File: config.mk
export PLATFORM = ihp-sg13g2
export DESIGN_NAME = morse_symbol_ctrl
export DESIGN_NICKNAME = d
export VERILOG_FILES = /design/src/rtl/morse_symbol_ctrl_pkg.sv /design/src/rtl/key_edge_det.sv /design/src/rtl/morse_symbol_ctrl.sv
export VERILOG_INCLUDE_DIRS = /design/src /design/src/rtl
export SDC_FILE = /design/constraint.sdc
export NUM_CORES = 1
export LEC_CHECK = 0
export BUFFER_PORTS_ARGS = -buffer_cell sg13g2_buf_1
export CORE_MARGIN = 20
export CORE_UTILIZATION = 45
export CTS_CLUSTER_SIZE = 5
export DETAILED_ROUTE_END_ITERATION = 10
export HOLD_SLACK_MARGIN = 0.06
export SYNTH_ARGS = -nofsm -noshare
export SYNTH_HDL_FRONTEND = slang
export SYNTH_SLANG_ARGS = --single-unit
File: constraint.sdc
create_clock -name clk -period 2.1 [get_ports clk]
set_clock_uncertainty 0.05 [all_clocks]
set_input_delay 0.42 -clock clk [delete_from_list [all_inputs] [get_ports clk]]
set_output_delay 0.42 -clock clk [all_outputs]
set_load 0.01 [all_outputs]
File: src/rtl/morse_defs.vh
// Shared FSM state encodings and default timing thresholds for the Morse symbol controller.
`ifndef MORSE_DEFS_VH
`define MORSE_DEFS_VH

`define MORSE_ST_IDLE          2'd0
`define MORSE_ST_PRESS         2'd1
`define MORSE_ST_GAP           2'd2

`define MORSE_CNT_W_DEF        8
`define MORSE_DOT_MAX_DEF      2
`define MORSE_LETTER_GAP_DEF   3
`define MORSE_WORD_GAP_DEF     7

`endif

File: src/rtl/morse_symbol_ctrl_pkg.sv
// Types and default parameters shared by the Morse symbol controller files.
package morse_symbol_ctrl_pkg;
`include "morse_defs.vh"

   typedef enum logic [1:0] {
      ST_IDLE  = `MORSE_ST_IDLE,
      ST_PRESS = `MORSE_ST_PRESS,
      ST_GAP   = `MORSE_ST_GAP
   } state_e;

   localparam int CNT_W_DEF      = `MORSE_CNT_W_DEF;
   localparam int DOT_MAX_DEF    = `MORSE_DOT_MAX_DEF;
   localparam int LETTER_GAP_DEF = `MORSE_LETTER_GAP_DEF;
   localparam int WORD_GAP_DEF   = `MORSE_WORD_GAP_DEF;
endpackage

File: src/rtl/key_edge_det.sv
// Registers the key level and derives single-cycle rise/fall strobes from it.
module key_edge_det (
   input  logic clk_i,
   input  logic reset_i,
   input  logic key_i,
   output logic rise_o,
   output logic fall_o
);
   logic key_q;

   always_ff @(posedge clk_i) begin
      if (reset_i) key_q <= 1'b0;
      else         key_q <= key_i;
   end

   // Resetting key_q low makes a key held through reset appear as a fresh rise.
   assign rise_o = key_i & ~key_q;
   assign fall_o = ~key_i & key_q;
endmodule

File: src/rtl/morse_symbol_ctrl.sv
// Classifies key presses into dots/dashes and key-up gaps into letter/word boundaries.
module morse_symbol_ctrl
   import morse_symbol_ctrl_pkg::*;
#(
   parameter int CNT_W      = CNT_W_DEF,
   parameter int DOT_MAX    = DOT_MAX_DEF,
   parameter int LETTER_GAP = LETTER_GAP_DEF,
   parameter int WORD_GAP   = WORD_GAP_DEF
) (
   input  logic clk,
   input  logic reset,
   input  logic key_in,
   input  logic tick,
   output logic sym_valid,
   output logic sym_is_dash,
   output logic letter_end,
   output logic word_end,
   output logic busy
);
   localparam logic [CNT_W-1:0] CNT_MAX    = '1;
   localparam logic [CNT_W-1:0] DOT_MAX_C  = CNT_W'(DOT_MAX);
   localparam logic [CNT_W-1:0] LETTER_C   = CNT_W'(LETTER_GAP);
   localparam logic [CNT_W-1:0] WORD_C     = CNT_W'(WORD_GAP);

   state_e            state_q, state_d;
   logic [CNT_W-1:0]  cnt_q, cnt_d, cnt_inc;
   logic              sym_pend_q, sym_pend_d;
   logic              word_pend_q, word_pend_d;
   logic              sym_valid_q, sym_valid_d;
   logic              dash_q, dash_d;
   logic              letter_q, letter_d;
   logic              word_q, word_d;
   logic              busy_q;
   logic              rise, fall;

   key_edge_det u_edge (
      .clk_i   (clk),
      .reset_i (reset),
      .key_i   (key_in),
      .rise_o  (rise),
      .fall_o  (fall)
   );

   assign cnt_inc = cnt_q + CNT_W'(1);

   // Edges are tested before ticks so an edge always clears cnt and masks thresholds.
   always_comb begin
      state_d     = state_q;
      cnt_d       = cnt_q;
      sym_pend_d  = sym_pend_q;
      word_pend_d = word_pend_q;
      sym_valid_d = 1'b0;
      dash_d      = 1'b0;
      letter_d    = 1'b0;
      word_d      = 1'b0;
      case (state_q)
         ST_IDLE: begin
            if (rise) begin
               state_d = ST_PRESS;
               cnt_d   = '0;
            end
         end
         ST_PRESS: begin
            if (fall) begin
               cnt_d = '0;
               if (cnt_q == '0) begin
                  state_d = sym_pend_q ? ST_GAP : ST_IDLE;
               end else begin
                  sym_valid_d = 1'b1;
                  dash_d      = (cnt_q > DOT_MAX_C);
                  sym_pend_d  = 1'b1;
                  state_d     = ST_GAP;
               end
            end else if (tick && (cnt_q != CNT_MAX)) begin
               cnt_d = cnt_inc;
            end
         end
         ST_GAP: begin
            if (rise) begin
               state_d = ST_PRESS;
               cnt_d   = '0;
            end else if (tick) begin
               cnt_d = cnt_inc;
               if ((cnt_inc == LETTER_C) && sym_pend_q) begin
                  letter_d    = 1'b1;
                  sym_pend_d  = 1'b0;
                  word_pend_d = 1'b1;
               end
               if (cnt_inc == WORD_C) begin
                  word_d      = word_pend_q;
                  word_pend_d = 1'b0;
                  cnt_d       = '0;
                  state_d     = ST_IDLE;
               end
            end
         end
         default: state_d = ST_IDLE;
      endcase
   end

   always_ff @(posedge clk) begin
      if (reset) begin
         state_q     <= ST_IDLE;
         cnt_q       <= '0;
         sym_pend_q  <= 1'b0;
         word_pend_q <= 1'b0;
         sym_valid_q <= 1'b0;
         dash_q      <= 1'b0;
         letter_q    <= 1'b0;
         word_q      <= 1'b0;
         busy_q      <= 1'b0;
      end else begin
         state_q     <= state_d;
         cnt_q       <= cnt_d;
         sym_pend_q  <= sym_pend_d;
         word_pend_q <= word_pend_d;
         sym_valid_q <= sym_valid_d;
         dash_q      <= dash_d;
         letter_q    <= letter_d;
         word_q      <= word_d;
         busy_q      <= (state_d != ST_IDLE);
      end
   end

   assign sym_valid   = sym_valid_q;
   assign sym_is_dash = dash_q;
   assign letter_end  = letter_q;
   assign word_end    = word_q;
   assign busy        = busy_q;
endmodule

File: ihp-sg13g2_excerpts/config.mk
# Excerpt of ihp-sg13g2/config.mk
# A value set with ?= is a default, which the design's own settings replace.
export DONT_USE_CELLS += \
sg13g2_lgcp_1 \
sg13g2_sighold \
sg13g2_slgcp_1 \
sg13g2_dfrbp_2
export IO_PLACER_V ?= Metal2
export IO_PLACER_H ?= Metal3
export CORE_MARGIN ?= 17.5
export PLACE_DENSITY ?= 0.65
export MIN_ROUTING_LAYER    ?= Metal2
export MAX_ROUTING_LAYER    ?= Metal5
File: ihp-sg13g2_excerpts/tech.lef
# Excerpt of ihp-sg13g2/lef/sg13g2_tech.lef
LAYER Metal1
  TYPE ROUTING ;
  DIRECTION HORIZONTAL ;
  PITCH 0.42 ;
  WIDTH 0.16 ;
END Metal1
LAYER Metal2
  TYPE ROUTING ;
  DIRECTION VERTICAL ;
  PITCH 0.48 ;
  WIDTH 0.20 ;
END Metal2
LAYER Metal3
  TYPE ROUTING ;
  DIRECTION HORIZONTAL ;
  PITCH 0.42 ;
  WIDTH 0.20 ;
END Metal3
LAYER Metal4
  TYPE ROUTING ;
  DIRECTION VERTICAL ;
  PITCH 0.48 ;
  WIDTH 0.20 ;
END Metal4
LAYER Metal5
  TYPE ROUTING ;
  DIRECTION HORIZONTAL ;
  PITCH 0.42 ;
  WIDTH 0.20 ;
END Metal5
# Excerpt of ihp-sg13g2/lef/sg13g2_stdcell.lef
SITE CoreSite
  CLASS CORE ;
  SIZE 0.48 BY 3.78 ;
END CoreSite
File: ihp-sg13g2_excerpts/setRC.tcl
# Excerpt of ihp-sg13g2/setRC.tcl
# Resistance in kohm and capacitance in pF, per um of wire. Final timing uses extracted values instead.
set_layer_rc -layer Metal2 -resistance 2.53519E-03 -capacitance 1.69121E-04
set_layer_rc -layer Metal3 -resistance 1.54329E-03 -capacitance 1.82832E-04
set_layer_rc -layer Metal4 -resistance 6.31424E-04 -capacitance 1.66454E-04
set_layer_rc -layer Metal5 -resistance 6.84051E-04 -capacitance 8.57431E-05
set_wire_rc -signal -resistance 2.07259E-03 -capacitance 1.73072E-04
set_wire_rc -clock -resistance 2.48603E-03 -capacitance 1.44812E-04
File: ihp-sg13g2_excerpts/cells.lib
/* Excerpt of the cell library that the flow read, with its values unchanged. It holds, for a
   selection of cell families, the type with the most total area after synthesis of run 1. Some
   cells of the worst setup path after synthesis of run 1 are included. Some of that path's arcs
   have their delay table, with only the index points near the path's slews and loads. Other cells,
   attributes and tables are omitted. */
/* ihp-sg13g2/lib/sg13g2_stdcell_typ_1p20V_25C.lib */
library (sg13g2_stdcell_typ_1p20V_25C) {
  delay_model : table_lookup;
  capacitive_load_unit (1,pf);
  leakage_power_unit : "1pW";
  time_unit : "1ns";
  voltage_unit : "1V";
  input_threshold_pct_fall : 50;
  input_threshold_pct_rise : 50;
  nom_temperature : 25;
  nom_voltage : 1.2;
  output_threshold_pct_fall : 50;
  output_threshold_pct_rise : 50;
  slew_lower_threshold_pct_fall : 20;
  slew_lower_threshold_pct_rise : 20;
  slew_upper_threshold_pct_fall : 80;
  slew_upper_threshold_pct_rise : 80;
  operating_conditions (sg13g2_stdcell_typ_1p20V_25C) {
    process : 1;
    temperature : 25;
    voltage : 1.2;
  }
  lu_table_template (TIMING_DELAY_7x7ds1) {
    variable_1 : input_net_transition;
    variable_2 : total_output_net_capacitance;
  }
  cell (sg13g2_a21oi_1) {
    area : 9.072;
    cell_leakage_power : 114.477;
    pin (Y) {
      direction : "output";
      function : "!((A1*A2)+B1)";
    }
    pin (A1) {
      direction : "input";
      capacitance : 0.00301392;
    }
    pin (A2) {
      direction : "input";
      capacitance : 0.00304949;
    }
    pin (B1) {
      direction : "input";
      capacitance : 0.00287829;
    }
  }
  cell (sg13g2_buf_2) {
    area : 9.072;
    pin (X) {
      direction : "output";
      function : "A";
      timing () {
        related_pin : "A";
        timing_sense : positive_unate;
        timing_type : combinational;
        cell_rise (TIMING_DELAY_7x7ds1) {
          index_1 ("0.0186, 0.0966");
          index_2 ("0.001, 0.0468, 0.078");
          values ( \
            "0.0560683, 0.126202, 0.169967", \
            "0.0935084, 0.164723, 0.20844" \
          );
        }
      }
    }
    pin (A) {
      direction : "input";
      capacitance : 0.00261926;
    }
  }
  cell (sg13g2_dfrbpq_1) {
    area : 48.9888;
    cell_leakage_power : 510.516;
    pin (Q) {
      direction : "output";
      function : "IQ";
    }
    pin (CLK) {
      direction : "input";
      capacitance : 0.00276968;
    }
    pin (D) {
      direction : "input";
      capacitance : 0.00141962;
    }
    pin (RESET_B) {
      direction : "input";
      capacitance : 0.00508666;
    }
    ff (IQ,IQN) {
      clear : "RESET_B'";
      clocked_on : "CLK";
      next_state : "D";
    }
  }
  cell (sg13g2_nand2_1) {
    area : 7.2576;
    cell_leakage_power : 81.2456;
    pin (Y) {
      direction : "output";
      function : "!(A*B)";
    }
    pin (A) {
      direction : "input";
      capacitance : 0.00288593;
    }
    pin (B) {
      direction : "input";
      capacitance : 0.00297812;
    }
  }
  cell (sg13g2_nand2b_1) {
    area : 9.072;
    pin (Y) {
      direction : "output";
      function : "!(!A_N*B)";
      timing () {
        related_pin : "A_N";
        timing_sense : positive_unate;
        timing_type : combinational;
        cell_fall (TIMING_DELAY_7x7ds1) {
          index_1 ("0.0186, 0.0966, 0.174");
          index_2 ("0.001, 0.0234");
          values ( \
            "0.0626503, 0.158686", \
            "0.0948581, 0.191487", \
            "0.11484, 0.211766" \
          );
        }
      }
    }
    pin (A_N) {
      direction : "input";
      capacitance : 0.00224218;
    }
    pin (B) {
      direction : "input";
      capacitance : 0.00302537;
    }
  }
  cell (sg13g2_nand3_1) {
    area : 9.072;
    pin (Y) {
      direction : "output";
      function : "!(A*B*C)";
      timing () {
        related_pin : "B";
        timing_sense : negative_unate;
        timing_type : combinational;
        cell_fall (TIMING_DELAY_7x7ds1) {
          index_1 ("0.0186, 0.0966");
          index_2 ("0.001, 0.0234");
          values ( \
            "0.0533148, 0.188643", \
            "0.0793009, 0.223065" \
          );
        }
      }
    }
    pin (A) {
      direction : "input";
      capacitance : 0.00287977;
    }
    pin (B) {
      direction : "input";
      capacitance : 0.00300949;
    }
    pin (C) {
      direction : "input";
      capacitance : 0.00297917;
    }
  }
  cell (sg13g2_nor2_1) {
    area : 7.2576;
    pin (Y) {
      direction : "output";
      function : "!(A+B)";
      timing () {
        related_pin : "B";
        timing_sense : negative_unate;
        timing_type : combinational;
        cell_rise (TIMING_DELAY_7x7ds1) {
          index_1 ("0.0186, 0.0966, 0.174");
          index_2 ("0.001, 0.0234");
          values ( \
            "0.0354437, 0.167884", \
            "0.0583183, 0.203188", \
            "0.0706742, 0.236449" \
          );
        }
      }
    }
    pin (A) {
      direction : "input";
      capacitance : 0.00304068;
    }
    pin (B) {
      direction : "input";
      capacitance : 0.00291906;
    }
  }
  cell (sg13g2_o21ai_1) {
    area : 9.072;
    cell_leakage_power : 126.64;
    pin (Y) {
      direction : "output";
      function : "!((A1+A2)*B1)";
      timing () {
        related_pin : "A1";
        timing_sense : negative_unate;
        timing_type : combinational;
        cell_rise (TIMING_DELAY_7x7ds1) {
          index_1 ("0.0186, 0.0966");
          index_2 ("0.001, 0.0234");
          values ( \
            "0.0668415, 0.223627", \
            "0.0953483, 0.256032" \
          );
        }
      }
    }
    pin (A1) {
      direction : "input";
      capacitance : 0.00337155;
    }
    pin (A2) {
      direction : "input";
      capacitance : 0.0033406;
    }
    pin (B1) {
      direction : "input";
      capacitance : 0.00320963;
    }
  }
  cell (sg13g2_or3_1) {
    area : 12.7008;
    pin (X) {
      direction : "output";
      function : "(A+B+C)";
      timing () {
        related_pin : "A";
        timing_sense : positive_unate;
        timing_type : combinational;
        cell_rise (TIMING_DELAY_7x7ds1) {
          index_1 ("0.0186, 0.0966, 0.174");
          index_2 ("0.001, 0.0234");
          values ( \
            "0.0645564, 0.132197", \
            "0.105442, 0.173477", \
            "0.133239, 0.202366" \
          );
        }
      }
    }
    pin (A) {
      direction : "input";
      capacitance : 0.00259423;
    }
    pin (B) {
      direction : "input";
      capacitance : 0.00252763;
    }
    pin (C) {
      direction : "input";
      capacitance : 0.00240308;
    }
  }
}
Cells and area after synthesis of run 1, for the excerpt's cell types
{ "synth_cell_usage": {"columns": ["lib_cell", "count", "total_area_um2"], "rows": [
  ["dfrbpq_1", 18, 881.8],
  ["a21oi_1", 17, 154.2],
  ["nand2_1", 12, 87.1],
  ["o21ai_1", 8, 72.6],
  ["nor2_1", 9, 65.3],
  ["nand2b_1", 5, 45.4],
  ["nand3_1", 5, 45.4],
  ["or3_1", 1, 12.7],
  ["buf_2", 1, 9.1],
  ["other types (15)", 35, 382.7],
  ["all cells", 111, 1756.2]
]} }

Worst setup path after synthesis of run 1, arc by arc
Ideal clock, no wire load.
{ "synth_launch": {"path_type": "in2reg", "port_arrival_ns": 0.4200} }
{ "synth_path_arcs": {"columns": ["lib_cell", "arc", "edge_in_out", "input_slew_ns", "fanout", "load_pF", "arc_delay_ns"], "rows": [
  ["nand2b_1", "A_N->Y", "fall->fall", 0.0000, 3, 0.0088, 0.0882],
  ["nor2_1", "B->Y", "fall->rise", 0.0662, 5, 0.0174, 0.1517],
  ["or3_1", "A->X", "rise->rise", 0.1625, 1, 0.0027, 0.1342],
  ["buf_2", "A->X", "rise->rise", 0.0281, 7, 0.0214, 0.0920],
  ["nand3_1", "B->Y", "rise->fall", 0.0549, 2, 0.0063, 0.0983],
  ["o21ai_1", "A1->Y", "fall->rise", 0.0815, 1, 0.0014, 0.0928]
]} }
{ "synth_path_end": {"arrival_ns": 1.0771, "t_required_ns": 1.9220, "slack_ns": 0.8450} }

==> flow_summary_export.csv, run 1 <==
group,metric,value,unit
yosys,synth_common_cells,"dfrbpq_1 (18), a21oi_1 (17), nand2_1 (12)",
timing,tightest_slew,281,ps
route,wire_per_inst,19.9,um
timing,rsz0062_at_grt,"false",
grt,use_metal4,0,%
timing,period_needed,1330,ps
floorplan,die_area,10500,sq um
worst_setup_path,crit_buf_inv,1,
placed_design,gp_congestion,0.468,
route,ant_nets,0,
timing,final-hold-violation-count,0,
cells_and_area,final_util,56.7,%
grt,grtUsagemetal2,11.3,%
clock_network,ctsResizeCount,0,
clock_network,cts_sinks,18,
worst_setup_path,slowest_delay,250,ps
worst_setup_path,arrival,1350,ps
cells_and_area,final_area,1990,sq um
route,wl_metal2,1.58,mm
route,vias_per_cell,5.86,
worst_setup_path,critPathRequiredTime,2120,ps
yosys,synth-main-ff-cell,"dfrbpq_1",
floorplan,core,3510,sq um
yosys,syn-cell-area,1760,sq um
clock_network,cts_tree,"done",
yosys,synth_area_leaders,"dfrbpq_1 (50%), a21oi_1 (8.8%), nand2_1 (5.0%), o21ai_1 (4.1%), nor2_1 (3.7%)",
grt,gr-usage-metal3,6.19,%
grt,gr-total-overflow,0,
timing,drv_fanout,0,
clock_network,cts_hold_buf,0,
cells_and_area,nets,147,
power_and_ir_drop,vdd_drop_max,2.35,mV
floorplan,fp-row-count,15,
yosys,yosys_register_bits,18,
route,firstDrtPassIters,4,
floorplan,start_util,50.0,%
floorplan,tap_cells,0,
grt,grt_pass1_vias,832,
grt,grt_start_max_net_pins,9,
grt,busiest_layer,"Metal2",
timing,fin_crit_sh,63.4,%
worst_setup_path,critPathKind,"input port to register",
floorplan,fp.dieW,102,um
worst_setup_path,timing.critical_path.fanout_max,7,
route,wl_metal3,1.19,mm
floorplan,io-pin-count,9,
timing,max_freq,751,MHz
worst_setup_path,ff2ff_setup_slack,810,ps
yosys,synth.top_cell.area_share,50.2,%
yosys,yosysMostFrequentCell,"dfrbpq_1",
placed_design,placed_cell_area,1940,sq um
clock_network,clock_tree.buffer_depth,2,
worst_setup_path,slowest_stage,"or3_1",
yosys,yosysTopAreaCell,"dfrbpq_1",
route,wl_metal4,75,um
clock_network,cts_setup_buffers,0,
clock_network,h-tree-depth,2,
placed_design,portBuffers,8,
timing,slew_viol_final,0,
timing,setup-tns-final,0,ps
grt,grtUsageTotal,4.21,%
yosys,yosysWarnings,1,
timing,relSlewSlack,88.8,%
route,wl,2.85,mm
route,via_count,838,
placed_design,dp_hpwl,2.18,mm
clock_network,clockRootBuffer,"buf_2",
cells_and_area,areaGrowthSynthToFinish,13.4,%
yosys,netlist_instances,111,
route,route.detailed.drc,0,
min_path,hp-class,"register to register",
power_and_ir_drop,powerDensity,321,nW/um^2
clock_network,path_clk_slew,60,ps
worst_setup_path,end_kind,"register",
clock_network,cts_buffers,5,
worst_setup_path,worst_setup_path_start_kind,"input port",
worst_setup_path,crit_family,"simple AND/OR/NAND/NOR gates",
power_and_ir_drop,p_leak,0.0973,uW
grt,grt_antenna_before_repair,0,
clock_network,insertion_delay,190,ps
timing,finalSetupViolCount,0,
grt,grt_pass1_wl,4.96,mm
yosys,avgSynthCellArea,15.8,sq um
worst_setup_path,path_cells,"buf_1 -> nand2b_1 -> nor2_1 -> or3_1 -> nand4_1 -> a21oi_1",
yosys,ys_types,24,
outcome,status,"complete, no violations",
cells_and_area,drive_gt1_share,5.59,%
route,dr.first_iter.drc_count,71,
cells_and_area,diodes,0,
floorplan,die_y,102,um
yosys,synth.yosys.seq_area_share,50.2,%
flow_run,cap_violations,0,
==> state kept, by name, indices dropped and copies added (netlist names) <==
name          cells
word_pend_q       1
sym_pend_q        1
word_end          1
u_edge.key_q      1
letter_end        1
sym_valid         1
state_q           2
sym_is_dash       1
cnt_q             8
busy              1
==> layout make-up <==
| type | instances | area, sq um |
|---|---|---|
| inverters | 5 | 27.2 |
| tie cells | 18 | 131 |
| fillers | 215 | 1520 |
| flip-flops and latches | 18 | 882 |
| repair buffers | 10 | 72.6 |
| clock inverters | 2 | 10.9 |
| clock buffers | 5 | 45.4 |
| multi-input cells | 85 | 824 |
==> stage by stage <==
| stage | hold WS (ps) | power, uW | worst slack, ps | std cells |
|---|---|---|---|---|
| floorplan | 212 | 509 | 845 | 128 |
| global placement | 224 | 519 | 671 | 136 |
| detailed placement | 228 | 520 | 602 | 136 |
| CTS | 266 | 643 | 803 | 143 |
| global route | 275 | 664 | 679 | 143 |
| finish | 250 | 639 | 769 | 143 |
==> routing by layer <==
| metal | share of wire (%) | vias up |
|---|---|---|
| Metal3 | 42 | 15 |
| Metal4 | 2.6 | 0 |
| Metal5 | 0 | - |
| Metal1 | - | 455 |
| Metal2 | 55 | 368 |
==> path summary, 6_finish.rpt <==
kind | start | to | cells after the start
min | word_pend_q | word_end | 1
max reg2reg | cnt_q[6] | cnt_q[2] | 5
max | key_in | cnt_q[4] | 6
min reg2reg | word_pend_q | word_end | 1
==> placed cells by master, fill, tap and decap left out, types with 3 or more instances in the layout <==
cell type / n
dfrbpq_1: 18
tiehi: 18
a21oi_1: 17
nand2_1: 12
buf_1: 10
nor2_1: 9
o21ai_1: 8
inv_1: 7
nor2b_1: 5
nand2b_1: 5
nand3_1: 5
buf_2: 5
nand3b_1: 4
and4_1: 3
a22oi_1: 3
nand4_1: 3
==> report_power, final <==
part / switching, uW / internal [uW]
sequential: 2.54 / 468
combinational: 30.9 / 12.4
clock: 74.9 / 50.2
==> cell families after synthesis <==
kind of cell / count (synthesis) / synth area share, %
DFF: 18 / 50.2
AOI/OAI and AO/OA: 29 / 15.6
and+or+nand+nor: 56 / 31.3
other: 1 / 0.413
buffers and inverters: 7 / 2.48
Note: power is estimated with default switching activity, not from simulation.
==> inputs of run 2 (changes only) <==
--- a/config.mk
+++ b/config.mk
@@ -6,6 +6,7 @@
 export SDC_FILE = /design/constraint.sdc
 export NUM_CORES = 1
 export LEC_CHECK = 0
+export ABC_AREA = 1
 export BUFFER_PORTS_ARGS = -buffer_cell sg13g2_buf_1
 export CORE_MARGIN = 20
 export CORE_UTILIZATION = 45
==> constraint.sdc (replaced) <==
create_clock -name clk -period 1.4 [get_ports clk]
set_clock_uncertainty 0.05 [all_clocks]
set_input_delay 0.28 -clock clk [delete_from_list [all_inputs] [get_ports clk]]
set_output_delay 0.28 -clock clk [all_outputs]
set_load 0.01 [all_outputs]
==> run 2 against run 1 <==
First-iteration DRC count shrank 51%. Via count grew 2.7%. Hold slack lost 24 ps. Critical path type is now register to register. Highest routed layer is now Metal5.
==> flow_summary_export.csv, run 2 <==
group,metric,value,unit
outcome,status,"complete, no violations",
yosys,synth.yosys.seq_area_share,48.5,%
floorplan,die_area,10700,sq um
clock_network,path_clk_slew,70,ps
floorplan,io-pin-count,9,
clock_network,cts_sinks,18,
timing,period_needed,1300,ps
route,wl_metal2,1.50,mm
yosys,yosysTopAreaCell,"dfrbpq_1",
timing,max_freq,772,MHz
grt,gr-total-overflow,0,
cells_and_area,nets,172,
grt,grtUsageTotal,4.01,%
flow_run,cap_violations,0,
timing,final-hold-violation-count,0,
timing,drv_fanout,0,
power_and_ir_drop,swShare,19.3,%
worst_setup_path,r2r-start,"cnt_q[0]",
worst_setup_path,worst_setup_path_start_kind,"register",
timing,finalSetupViolCount,0,
grt,grt_pass1_wl,4.72,mm
cells_and_area,multiInputGateArea,782,sq um
power_and_ir_drop,p_clk_share,18.5,%
placed_design,placed_cell_area,2000,sq um
route,vias_per_cell,5.13,
floorplan,start_util,47.5,%
grt,grt_start_max_net_pins,9,
placed_design,placed_cells,156,
cells_and_area,fill_cells,249,
timing,fin_crit_sh,92.5,%
cells_and_area,diodes,0,
worst_setup_path,critPathKind,"register to register",
cells_and_area,final_area,2110,sq um
clock_network,h-tree-depth,2,
min_path,timing.hold.worst_endpoint,"u_edge.key_q",
timing,setup-tns-final,0,ps
route,dr.first_iter.drc_count,35,
clock_network,clockRootBuffer,"buf_2",
yosys,yosysMostFrequentCell,"nor2_1",
worst_setup_path,timing.critical_path.fanout_max,8,
cells_and_area,finalNonFillerCells,168,
min_path,hold_depth,3,
cells_and_area,drive_gt1_share,11.3,%
clock_network,cts_tree,"done",
worst_setup_path,ff2ff_setup_slack,100,ps
cells_and_area,largestRegisters,"cnt_q: 8 flops, state_q: 2 flops",
yosys,synth_area_leaders,"dfrbpq_1 (48%), nor2_1 (9.6%), a21oi_1 (7.5%), nand2_1 (6.8%), inv_1 (5.7%)",
floorplan,tap_cells,0,
route,wire_per_inst,16.5,um
yosys,synthSimpleGateAreaFrac,31.3,%
route,route.detailed.drc,0,
clock_network,insertion_delay,200,ps
yosys,ys_types,22,
worst_setup_path,critPathRequiredTime,1420,ps
cells_and_area,areaGrowthSynthToFinish,15.8,%
route,wl_metal4,74,um
cells_and_area,mostFrequentLayoutCell,"nor2_1",
min_path,hp-class,"input port to register",
floorplan,core,3830,sq um
yosys,synth-compound-area-share,10.1,%
floorplan,fp-row-count,16,
yosys,synth.top_cell.area_share,48.5,%
min_path,hold_start,"key_in",
timing,tightest_slew,207,ps
route,wl,2.78,mm
floorplan,fp.dieW,104,um
worst_setup_path,end_kind,"register",
route,via_count,861,
power_and_ir_drop,powerDensity,493,nW/um^2
clock_network,clock_tree.buffer_depth,2,
yosys,netlist_instances,130,
yosys,synth_common_cells,"nor2_1 (24), inv_1 (19), dfrbpq_1 (18)",
yosys,yosysWarnings,1,
clock_network,cts_hold_buf,0,
yosys,syn-cell-area,1820,sq um
yosys,synth-main-ff-cell,"dfrbpq_1",
power_and_ir_drop,p_int,837,uW
worst_setup_path,reg2reg_depth,10,
power_and_ir_drop,power_frac_seq,70.6,%
yosys,yosys_register_bits,18,
power_and_ir_drop,power,1040,uW
yosys,synth_comb_area_leader,"simple AND/OR/NAND/NOR gates",
route,firstDrtPassIters,4,
worst_setup_path,arrival,1310,ps
cells_and_area,largest_register_ffs,8,
grt,grt_antenna_before_repair,0,
route,ant_nets,0,
floorplan,die_y,104,um
power_and_ir_drop,vdd_drop_max,3.25,mV
power_and_ir_drop,switchingPower,201,uW
worst_setup_path,r2r-end,"cnt_q[1]",
timing,slew_viol_final,0,
cells_and_area,largest_register,"cnt_q",
clock_network,cts_buffers,5,
cells_and_area,seq_area,887,sq um
grt,grt_pass1_vias,848,
timing,relSlewSlack,91.7,%
yosys,avgSynthCellArea,14.0,sq um
yosys,synthXorXnorAreaFrac,1.60,%
yosys,muxShareOfSynthArea,0,%
placed_design,portBuffers,8,
cells_and_area,mostFrequentLayoutCells,"nor2_1 (24), inv_1 (21), tiehi (18)",
placed_design,gp_congestion,0.474,
route,wl_metal3,1.20,mm
placed_design,dp_hpwl,2.11,mm
power_and_ir_drop,power_frac_comb,11.0,%
power_and_ir_drop,p_leak,0.109,uW
==> run 2: worst max path at each step <==
stage | start | endpoint | slack [ps]
global route | cnt_q[0] | cnt_q[1] | -20
floorplan | cnt_q[0] | cnt_q[0] | 250
CTS | cnt_q[0] | cnt_q[3] | 40
global placement | cnt_q[0] | cnt_q[4] | 130
finish | cnt_q[0] | cnt_q[1] | 100
detailed placement | cnt_q[0] | cnt_q[0] | 60
==> run 2: cells by family (layout without fill, tap and decap cells) <==
group | after synthesis | after routing
buffers and inverters | 23 | 44
AOI/OAI and AO/OA | 20 | 20
DFF | 18 | 18
xor gates and xnor gates | 2 | 2
other | 1 | 18
and+or+nand+nor | 66 | 66
==> run 2: area by class of cell <==
cell class	count	share of cell area, %
multi-input cells	88	37.1
clock buffers	5	2.15
tie cells	18	6.20
flip-flops and latches	18	42.1
clock inverters	2	0.517
repair buffers	16	6.29
inverters	21	5.60
==> run 2: routing by layer <==
layer / GRT usage [%] / part of all wire, % / vias up
Metal4: 0 / 2.7 / 2
Metal1: - / - / 480
Metal2: 10.4 / 54 / 365
Metal3: 6.22 / 43 / 14
Metal5: 0 / 0.14 / -
==> run 2: critical path, cell delays in order, from the launching register on <==
cell and delay (ps):
dfrbpq_2 220, nand3_1 160, nor3_2 150, nand4_1 170, nand2_1 70, nand2_2 50
nand2_2 70, buf_8 90, nand2_1 60, nand2_1 40, a21oi_1 40
==> run 2: what timing repair did <==
action                                 4_1_cts  5_1_grt
gates resized for setup                      0        4
endpoints found under the hold margin        0        0
setup buffers                                0        5
setup endpoints to repair                    0       11
==> run 2: through the flow <==
step	setup WS (ps)	util, %	hold slack [ps]
after floorplan	255	-	215
after global placement	127	52.2	225
after detailed placement	64.3	52.2	226
after CTS	35.4	53.6	219
after global routing	-17.5	55.0	232
final	105	55.0	226
==> run 2: power groups by stage <==
stage,Combinational (uW),Sequential (uW),Clock [uW]
after floorplan,85.9,740,0
after global placement,104,742,0
after detailed placement,104,743,0
after CTS,105,731,201
after global routing,129,732,221
final,114,733,192
==> inputs of run 3 (changes only) <==
--- a/config.mk
+++ b/config.mk
@@ -8,11 +8,14 @@
 export LEC_CHECK = 0
 export ABC_AREA = 1
 export BUFFER_PORTS_ARGS = -buffer_cell sg13g2_buf_1
+export CELL_PAD_IN_SITES_DETAIL_PLACEMENT = 1
+export CELL_PAD_IN_SITES_GLOBAL_PLACEMENT = 1
 export CORE_MARGIN = 20
 export CORE_UTILIZATION = 45
 export CTS_CLUSTER_SIZE = 5
 export DETAILED_ROUTE_END_ITERATION = 10
 export HOLD_SLACK_MARGIN = 0.06
+export PLACE_DENSITY_LB_ADDON = 0.1
 export SYNTH_ARGS = -nofsm -noshare
 export SYNTH_HDL_FRONTEND = slang
 export SYNTH_SLANG_ARGS = --single-unit
==> run 3 against run 2 <==
Global-route usage grew 0.62 points. Total power shrank 0.55%. Sequential power is essentially flat. Clock power shrank 3%. Combinational power is essentially flat. Core utilization shrank 0.38 points. Via count grew 2.8%. Register-to-register slack lost 60 ps. First-iteration DRC count grew 23%. Final area shrank 0.69%. Worst setup slack lost 63 ps. Critical endpoint is now cnt_q[0]. Highest routed layer is now Metal4.
==> flow_summary_export.csv, run 3 (synthesis results as in run 2) <==
group,metric,value,unit
power_and_ir_drop,swShare,19.5,%
placed_design,gp_congestion,0.485,
timing,max_freq,736,MHz
timing,final-hold-violation-count,0,
clock_network,clock_tree.buffer_depth,2,
worst_setup_path,timing.critical_path.fanout_max,5,
worst_setup_path,ff2ff_setup_slack,40,ps
min_path,hp-class,"input port to register",
worst_setup_path,path_depth,10,
cells_and_area,diodes,0,
grt,grtUsageTotal,4.63,%
route,via_count,885,
worst_setup_path,end_kind,"register",
worst_setup_path,crit_start,"cnt_q[1]",
timing,rsz0062_at_grt,"true",
cells_and_area,mostFrequentLayoutCell,"nor2_1",
grt,grt_pass1_wl,5.41,mm
floorplan,tap_cells,0,
route,vias_per_cell,5.27,
worst_setup_path,r2r-start,"cnt_q[1]",
floorplan,die_area,10700,sq um
clock_network,path_clk_slew,50,ps
cells_and_area,fill_cells,300,
worst_setup_path,crit_buf_inv,0,
cells_and_area,drive_gt1_share,11.3,%
worst_setup_path,reg2reg_depth,10,
timing,fin_crit_sh,97.0,%
route,wire_per_inst,19.6,um
power_and_ir_drop,vdd_drop_max,4.69,mV
worst_setup_path,crit_family,"simple AND/OR/NAND/NOR gates",
timing,relSlewSlack,91.3,%
worst_setup_path,slowest_stage,"dfrbpq_2",
power_and_ir_drop,power_frac_comb,10.9,%
floorplan,die_y,104,um
cells_and_area,mostFrequentLayoutCells,"nor2_1 (24), inv_1 (21), tiehi (18)",
floorplan,start_util,47.5,%
power_and_ir_drop,p_leak,0.0938,uW
grt,grt_pass1_vias,953,
route,firstDrtPassIters,4,
cells_and_area,largestRegisters,"cnt_q: 8 flops, state_q: 2 flops",
route,ant_nets,0,
power_and_ir_drop,p_int,831,uW
worst_setup_path,endpoint,"cnt_q[0]",
timing,finalSetupViolCount,0,
route,route.detailed.drc,0,
cells_and_area,areaGrowthSynthToFinish,15.0,%
timing,holdWs,225,ps
outcome,status,"complete, no violations",
floorplan,fp.dieW,104,um
grt,gr-total-overflow,0,
worst_setup_path,critPathKind,"register to register",
timing,slew_viol_final,0,
timing,tightest_slew,217,ps
worst_setup_path,path_cells,"nand2_2 -> nor3_2 -> nand4_1 -> nand2_1 -> nand2_1 -> nand2_2 -> nand2_1 -> nand2_2 -> nand2_1 -> a21oi_1",
grt,grt_antenna_before_repair,0,
worst_setup_path,crit_top_cell,"nand2_1",
placed_design,portBuffers,8,
clock_network,h-tree-depth,2,
floorplan,io-pin-count,9,
power_and_ir_drop,power_frac_seq,71.1,%
clock_network,clockRootBuffer,"buf_2",
worst_setup_path,worst_setup_path_start_kind,"register",
cells_and_area,final_util,54.6,%
clock_network,cts_tree,"done",
cells_and_area,largest_register_ffs,8,
placed_design,dp_hpwl,2.47,mm
worst_setup_path,arrival,1360,ps
cells_and_area,nets,172,
flow_run,cap_violations,0,
timing,period_needed,1360,ps
timing,drv_fanout,0,
route,dr.first_iter.drc_count,43,
clock_network,cts_sinks,18,
power_and_ir_drop,p_clk_share,18.1,%
grt,grt_start_max_net_pins,9,
cells_and_area,largest_register,"cnt_q",
worst_setup_path,critPathRequiredTime,1400,ps
power_and_ir_drop,switchingPower,201,uW
floorplan,fp-row-count,16,
worst_setup_path,slowest_delay,220,ps
worst_setup_path,r2r-end,"cnt_q[0]",
clock_network,insertion_delay,190,ps
floorplan,core,3830,sq um
route,wl,3.29,mm
power_and_ir_drop,powerDensity,494,nW/um^2
clock_network,cts_buffers,5,
-- run 3: changes by cell type in the layout (fill, tap and decap cells not counted) --
cell | previous run | this run
buf_8 | 1 | 0
buf_2 | 5 | 6
-- run 3: stage by stage --
stage | worst slack [ps] | setup TNS, ps | area, sq um | total power (uW) | std cells
after floorplan | 255 | 0 | 1940 | 826 | 147
after global placement | 121 | 0 | 2010 | 845 | 158
after detailed placement | 62.2 | 0 | 2010 | 849 | 158
after CTS | 38.9 | 0 | 2060 | 1030 | 165
after global routing | -29.3 | -91.1 | 2090 | 1080 | 168
final | 41.4 | 0 | 2090 | 1030 | 168
-- run 3: how the worst min path moves through the flow --
stage / to / cells after the start / from
after floorplan: word_end / 1 / word_pend_q
after global placement: word_end / 1 / word_pend_q
after detailed placement: word_end / 1 / word_pend_q
after CTS: cnt_q[6] / 2 / reset
after global routing: cnt_q[6] / 2 / reset
final: cnt_q[6] / 2 / reset
-- run 3: what timing repair did --
item,in CTS,in global routing
gates resized for setup,0,4
hold buffers,0,0
setup buffers,0,3
setup endpoints to repair,0,8
-- run 3: power groups by stage --
| stage | clock network, uW | logic [uW] | registers, uW |
|---|---|---|---|
| 2_1_floorplan | 0 | 85.9 | 740 |
| 3_3_place_gp | 0 | 104 | 741 |
| 3_5_place_dp | 0 | 106 | 742 |
| 4_1_cts | 195 | 107 | 731 |
| 5_1_grt | 217 | 129 | 733 |
| 6_report | 187 | 112 | 734 |
-- run 3: routing by layer --
layer | part of all wire, % | routed length (um) | track usage [%]
Metal5 | 0 | 0 | 0
Metal4 | 2.6 | 84 | 0
Metal3 | 40 | 1330 | 6.62
Metal2 | 57 | 1880 | 12.7
-- run 3: final cells by class --
class	count	area (sq um)	share of cell area [%]
clock inverters	2	10.9	0.520
clock buffers	5	45.4	2.17
tie cells	18	131	6.24
multi-input cells	88	782	37.4
repair buffers	16	118	5.64
inverters	21	118	5.64
flip-flops and latches	18	887	42.4
-- run 3: worst register-to-register path, stage delays in order, from the launching register on --
cell	delay, ps
dfrbpq_2	220
nand2_2	90
nor3_2	140
nand4_1	200
nand2_1	80
nand2_1	100
nand2_2	70
nand2_1	70
nand2_2	50
nand2_1	60
a21oi_1	90
